**config.mk**
```make
export PLATFORM = ihp-sg13g2
export DESIGN_NAME = uart_cmd_ctrl
export DESIGN_NICKNAME = d
export VERILOG_FILES = /design/src/rtl/uart_cmd_pkg.sv /design/src/rtl/uart_cmd_timeout.sv /design/src/rtl/uart_cmd_ctrl.sv
export SDC_FILE = /design/constraint.sdc
export NUM_CORES = 1
export LEC_CHECK = 0
export ABC_CLOCK_PERIOD_IN_PS = 3550
export BUFFER_PORTS_ARGS = -buffer_cell sg13g2_buf_1
export CAP_MARGIN = 5
export CORE_ASPECT_RATIO = 0.9
export CORE_MARGIN = 20
export CORE_UTILIZATION = 63
export CTS_BUF_LIST = sg13g2_buf_4
export CTS_CLUSTER_SIZE = 5
export DETAILED_ROUTE_END_ITERATION = 8
export GPL_TIMING_DRIVEN = 0
export PLACE_DENSITY = 0.88
export SYNTH_ARGS = -nofsm -noshare
export SYNTH_HDL_FRONTEND = slang
export SYNTH_SLANG_ARGS = --single-unit
```
**constraint.sdc**
```tcl
create_clock -name clk -period 3.55 [get_ports clk]
set_input_delay 0.355 -clock clk [delete_from_list [all_inputs] [get_ports clk]]
set_output_delay 0.355 -clock clk [all_outputs]
set_load 0.005 [all_outputs]
```
**src/rtl/uart_cmd_pkg.sv**
```systemverilog
// uart_cmd_pkg: parser states, header byte and opcode constants for uart_cmd_ctrl.
package uart_cmd_pkg;
    typedef enum logic [1:0] {IDLE, GOT_HDR, GOT_CMD, GOT_DATA} state_t;
    localparam logic [7:0] HDR_BYTE = 8'hA5;
    localparam logic [3:0] OP_DIGIT = 4'h1;
    localparam logic [3:0] OP_BLANK = 4'h2;
    localparam logic [3:0] OP_CLEAR = 4'h3;
endpackage

```
**src/rtl/uart_cmd_timeout.sv**
```systemverilog
// uart_cmd_timeout: inter-byte down-counter, reloads on load, saturates at zero.
module uart_cmd_timeout #(
    parameter int TICKS = 125000
) (
    input  logic clk,
    input  logic rst,
    input  logic load,
    output logic expired
);
    localparam int W = $clog2(TICKS + 1);
    logic [W-1:0] count;
    assign expired = count == '0;
    always_ff @(posedge clk) begin
        if (rst) count <= '0;
        else if (load) count <= W'(TICKS);
        else if (!expired) count <= count - 1'b1;
    end
endmodule

```
**src/rtl/uart_cmd_ctrl.sv**
```systemverilog
// uart_cmd_ctrl: 4-byte UART command parser driving digit/blank registers.
// Define UART_CMD_TIMEOUT_EN to abort partial frames after TIMEOUT_TICKS idle cycles.
module uart_cmd_ctrl
    import uart_cmd_pkg::*;
#(
    parameter int TIMEOUT_TICKS = 125000
) (
    input  logic        clk,
    input  logic        rst,
    input  logic [7:0]  rx_byte,
    input  logic        rx_valid,
    output logic [15:0] digits,
    output logic [3:0]  blank,
    output logic        frame_ok,
    output logic        frame_err,
    output logic        busy
);
    state_t state, state_nx;
    logic [7:0] cmd, data;
    logic chk_stage, good, timeout;
    assign busy = state != IDLE;
    assign chk_stage = rx_valid && state == GOT_DATA;
    assign good = rx_byte == (cmd ^ data) &&
                  (cmd[7:4] == OP_DIGIT || cmd[7:4] == OP_BLANK || cmd[7:4] == OP_CLEAR);
`ifdef UART_CMD_TIMEOUT_EN
    logic expired;
    uart_cmd_timeout #(.TICKS(TIMEOUT_TICKS)) u_timeout (
        .clk(clk),
        .rst(rst),
        .load(rx_valid && (busy || rx_byte == HDR_BYTE)),
        .expired(expired)
    );
    // A byte arriving on the expiry cycle wins over the timeout.
    assign timeout = expired && busy && !rx_valid;
`else
    assign timeout = 1'b0;
`endif
    always_comb begin
        state_nx = state;
        if (timeout) state_nx = IDLE;
        else if (rx_valid) begin
            case (state)
                IDLE:    state_nx = rx_byte == HDR_BYTE ? GOT_HDR : IDLE;
                GOT_HDR: state_nx = GOT_CMD;
                GOT_CMD: state_nx = GOT_DATA;
                default: state_nx = IDLE;
            endcase
        end
    end
    always_ff @(posedge clk) begin
        if (rst) begin
            state     <= IDLE;
            cmd       <= '0;
            data      <= '0;
            digits    <= '0;
            blank     <= 4'hF;
            frame_ok  <= 1'b0;
            frame_err <= 1'b0;
        end else begin
            state     <= state_nx;
            frame_ok  <= chk_stage && good;
            frame_err <= (chk_stage && !good) || timeout;
            if (rx_valid && state == GOT_HDR) cmd <= rx_byte;
            if (rx_valid && state == GOT_CMD) data <= rx_byte;
            if (chk_stage && good) begin
                if (cmd[7:4] == OP_DIGIT) digits[{cmd[1:0], 2'b00} +: 4] <= data[3:0];
                if (cmd[7:4] == OP_BLANK) blank <= data[3:0];
                if (cmd[7:4] == OP_CLEAR) begin
                    digits <= '0;
                    blank  <= 4'hF;
                end
            end
        end
    end
endmodule

```
==> results.toml, run 1 <==
[routing]
wire_per_inst_um = 21.0
drtIter0Drc = 116
firstDrtPassIters = 4
viasPerCell = 5.63
ant_nets = 0
vias = 1983
wirelength_um = 7390
drc = 0

[cells_and_area]
fin_nets = 365
final_core_util_pct = 79.6
layout-drive-gt1-share_pct = 4.83
mostFrequentLayoutCells = "buf_1, nand2_1, dfrbpq_1, tiehi, a21oi_1"
multi_input_area_sq_um = 1850
final_common_cell = "buf_1"
fillCellCount = 280
diodes = 0
area_delta_synth_final_pct = 18.2
seq_area_sq_um = 1960

[die]
start_util_pct = 67.3
chipHeight_um = 116
die_area_sq_um = 14500
rows = 19
pin_count = 34
die_w_um = 125
nWellTaps = 0
floorplan.core_area_sq_um = 6030

[power_and_ir_drop]
p_leak_nw = 95.2
clockPowerShare_pct = 22.7
combPwrFrac_pct = 4.6
switchingPower_w = 0.000126
p_sw_share_pct = 14.9
p_int_w = 0.000719
p_per_area_nw_per_um2 = 176
p_total_w = 0.000846
irDropWorstVdd_uv = 1810
seq_power_share_pct = 72.6

[worst_setup_path]
path_cells = "buf_8 -> buf_1 -> xor2_1 -> xnor2_1 -> nand3_1 -> nor4_2 -> buf_8 -> buf_1 -> mux2_1 -> a21oi_1"
required_ns = 3.65
critical-path-max-stage-delay_ns = 0.28
crit_cells = 10
cpMaxStageDelayCell = "nor4_2"
start_kind = "register"
crit_family = "buffers and inverters"
r2r_setup_slack_ns = 1.62
criticalPathCategory = "reg -> reg"
reg2reg_depth = 10
crit-reg2reg-launch = "cmd[0]"
crit_path_start = "cmd[0]"
cp_data_arrival_time_ns = 2.03
critPathMaxFanout = 8
cp.buffers_inverters = 4
endpoint_kind = "register"

[synth]
synth_comb_area_leader = "simple AND/OR/NAND/NOR gates"
synth_compound_gate_area_share_pct = 10.2
synthCells = 259
synthSimpleGateAreaFrac_pct = 23.9
synth.yosys.warnings = 1
synth-seq-area-share_pct = 48.3
muxShareOfSynthArea_pct = 6.70
synthesis.area_sq_um = 4060
ys_types = 25
synth_xor_area_share_pct = 4.65
ys_seq_elements = 40
syn_avg_cell_area_sq_um = 15.7

[grt]
grt_use_total_pct = 7.26
antenna_found_initial = 0
grt_pass1_wl_um = 11900
overflow = 0
grt_max_degree = 9
grt_pass1_vias = 1979

[sta]
final.setup.worst_slack_ns = 1.62
worst_pin_slew_ns = 0.324
rsz0062_at_grt = "false"
hold_slack_ns = 0.310
slew_headroom_pct = 87.1
post-route-period-util_pct = 54.3
drv_fanout = 0
slew_violations = 0
hold_violations = 0
finalSetupViolations = 0
fin_crit_ns = 1.93
skew_ns = 0.00702
setup_tns_ns = 0
timing.fmax_ghz = 0.519

[clock_tree]
cts_resized = 0
cts-root-buf = "buf_4"
post_cts.repair.setup_buffers = 0
clk_latency_ns = 0.23
numCtsBuffers = 9
cts_tree = "built"
clk_pin_slew_ns = 0.04
cts_sinks = 40
clock_path_buffers = 2
cts_hold_buffers = 0
htree_levels = 3

[hold_path]
hp-start = "cmd[3]"
hold_path.class = "reg -> reg"
hold_depth = 2

[run_status]
status = "finished clean"

[placed_design]
dp_hpwl_um = 5790
gp_congestion = 0.490
portBuffers = 33
dp_slack_ns = 1.56

[job]
cap_violations = 0
## synthesized netlist by cell type (all sizes together)
library cell  number  area, sq um
o21ai              1         9.07
nand3             20          181
nand4              2         21.8
nor4               4         65.3
xor2               6         87.1
mux2              15          272
a21oi             34          308
xnor2              7          102
tiehi              1         7.26
a22oi              3         32.5
dfrbpq            40         1960
or2               12          109
nor2b              7         63.5
a21o               5         63.5
inv               20          109
nor2               7         50.8
or4                1         14.5
nand2             49          356
and2               5         45.4
nand2b             7         63.5
buf               13          140
## logic make-up after synthesis
logic type | after synthesis
compound gates | 43
xor+xnor | 13
buf+inv | 33
flops | 40
mux | 15
other cells | 1
simple gates | 114
## registers in the layout, indices dropped and copies added (netlist names)
name / cells
state: 2
frame_ok: 1
digits: 16
cmd: 8
data: 8
blank: 4
frame_err: 1
## path summary, 6_finish.rpt
path	endpoint
worst max-delay path	digits[1]
worst min-delay path	cmd[3]
worst max register to register	digits[1]
worst min register to register	cmd[3]
## area by class of cell
type	count	share of cell area [%]
Timing Repair Buffer	45	6.80
Buffer	13	2.91
Inverter	20	2.27
Multi-Input combinational cell	185	38.4
Sequential cell	40	40.8
Tie cell	40	6.05
Clock buffer	9	2.72
## per-stage QoR
| step | area [sq um] | instances |
|---|---|---|
| CTS | 4800 | 352 |
| global placement | 4580 | 331 |
| detailed placement | 4670 | 343 |
| floorplan | 4340 | 298 |
| global route | 4800 | 352 |
| finish | 4800 | 352 |
## power groups by stage
stage               combinational (W)  clock, W  sequential [W]
global route                0.0000441  0.000213        0.000614
global placement            0.0000354         0        0.000621
floorplan                   0.0000231         0        0.000621
CTS                         0.0000384  0.000195        0.000614
detailed placement          0.0000382         0        0.000622
finish                      0.0000392  0.000192        0.000614
## tightest hold or removal path, cell delays in order, from the launching register on
cell,delay (ns)
dfrbpq_1,0.18
nand2_1,0.04
a21oi_1,0.05
## routing by layer
metal	vias up	routed length, um	global-route usage [%]
Metal1	1029	-	-
Metal2	888	3850	18.9
Metal3	62	3120	10.8
Metal4	4	408	0.351
Metal5	-	17	0
Power figures use the tool's default switching activity.
==> inputs of run 2 (changes only) <==
- ABC_CLOCK_PERIOD_IN_PS: 3550 -> 1600
- CORE_UTILIZATION: 63 -> 53
- PLACE_DENSITY: 0.88 -> 0.79
- clock period: 3.55 -> 1.6 ns (I/O delays scaled with it)
==> run 2 against run 1 <==
Net effect: combinational power rose by 120%; fmax rose by 24%; highest routed layer is now Metal4; largest power group unchanged; die area rose by 12%; clock-buffer cell count did not move; wire length rose by 0.87%.
==> results.toml, run 2 (same netlist as run 1, synthesis figures left out) <==
[run_status]
status = "finished clean"

[cells_and_area]
reg_top3 = "digits (16), cmd (8), data (8)"
regMostFlops = "digits"
largest_register_ffs = 16
fin_nets = 374
final_common_cell = "buf_1"
area_delta_synth_final_pct = 22.1
layout-drive-gt1-share_pct = 7.20
mostFrequentLayoutCells = "buf_1, nand2_1, tiehi"
diodes = 0

[worst_setup_path]
start_kind = "register"
endpoint_kind = "register"
required_ns = 1.70
regToRegEndpoint = "digits[14]"
reg2reg_depth = 11
crit_path_start = "cmd[1]"
criticalPathCategory = "reg -> reg"
cp_data_arrival_time_ns = 1.65
crit-reg2reg-launch = "cmd[1]"
r2r_setup_slack_ns = 0.05
endpoint = "digits[14]"
critPathMaxFanout = 8

[sta]
setup_tns_ns = 0
post-route-period-util_pct = 97.0
timing.fmax_ghz = 0.645
rsz0062_at_grt = "true"
skew_ns = 0.00477
drv_fanout = 0
worst_pin_slew_ns = 0.327
fin_crit_ns = 1.55
finalSetupViolations = 0
hold_violations = 0
slew_violations = 0
slew_headroom_pct = 87.0
final.setup.worst_slack_ns = 0.0488

[clock_tree]
cts_sinks = 40
numCtsBuffers = 9
htree_levels = 3
clock_path_buffers = 2
cts_hold_buffers = 0
cts-root-buf = "buf_4"
clk_pin_slew_ns = 0.04
clk_latency_ns = 0.23
cts_tree = "built"

[grt]
antenna_found_initial = 0
grt_pass1_vias = 1930
overflow = 0
grt_use_total_pct = 6.50
grt_pass1_wl_um = 11800
grt_max_degree = 9

[placed_design]
gp_congestion = 0.491
dp_slack_ns = -0.334
portBuffers = 33
dp_hpwl_um = 5520

[job]
cap_violations = 0

[routing]
wl_metal2_um = 4000
vias = 1926
wl_metal4_um = 205
dr_wl_metal3_um = 3250
drc = 0
firstDrtPassIters = 4
wire_per_inst_um = 20.7
viasPerCell = 5.34
ant_nets = 0
wirelength_um = 7460
drtIter0Drc = 84

[power_and_ir_drop]
p_leak_nw = 167
p_per_area_nw_per_um2 = 378
irDropWorstVdd_uv = 3580

[die]
start_util_pct = 55.8
nWellTaps = 0
chipHeight_um = 123
die_area_sq_um = 16300
pin_count = 34
die_w_um = 132
rows = 21
floorplan.core_area_sq_um = 7280

[hold_path]
hold_path.class = "in -> reg"
hold_depth = 3
==> run 2: worst min path at each step <==
| stage | from | to | slack, ns |
|---|---|---|---|
| 3_3_place_gp | cmd[2] | cmd[2] | 0.30 |
| 2_1_floorplan | rx_byte[0] | cmd[0] | 0.27 |
| 4_1_cts | rx_byte[7] | data[7] | 0.13 |
| 5_1_grt | rx_byte[6] | data[6] | 0.12 |
| 3_5_place_dp | data[6] | data[6] | 0.30 |
| 6_report | rx_byte[7] | data[7] | 0.15 |
==> run 2: final cells by class <==
type | count | area [sq um]
plain buffers | 13 | 154
clock buffers | 9 | 131
fillers | 370 | 2320
inverters | 20 | 109
multi-input cells | 185 | 1850
flip-flops and latches | 40 | 1960
tie cells | 40 | 290
repair buffers | 54 | 463
==> run 2: timing repair <==
item | 4_1_cts | 5_1_grt
gates resized for setup | 8 | 9
setup endpoints to repair | 19 | 20
setup buffers | 7 | 2
pin swaps | 4 | 8
==> run 2: worst max-delay path, stage by stage (launching register included) <==
cell and delay (ns):
dfrbpq_1 0.17, buf_4 0.08, buf_8 0.08, xor2_1 0.10, a22oi_1 0.13, nand4_1 0.18, nor4_2 0.22, buf_2 0.15
buf_8 0.08, buf_8 0.07, nand3_1 0.08, a21oi_1 0.08
==> run 2: per-stage QoR <==
step                std cells  power, W  utilization (%)  instance area (sq um)  hold WS [ns]
global placement          331   0.00146             63.0                   4580         0.296
floorplan                 298   0.00143                -                   4340         0.266
CTS                       359   0.00189             67.0                   4880         0.127
global route              361   0.00195             68.1                   4960         0.116
detailed placement        343   0.00146             64.2                   4670         0.301
finish                    361   0.00188             68.1                   4960         0.146
==> run 2: where the power goes <==
group	internal [W]	switching, W
combinational	0.0000354	0.0000513
clock	0.000206	0.000220
sequential	0.00136	0.00000703
==> run 2: layer usage <==
layer   track usage [%]  part of all wire (%)
Metal2             16.7                    54
Metal3             10.0                    44
Metal4            0.114                   2.7
Metal5                0                     0
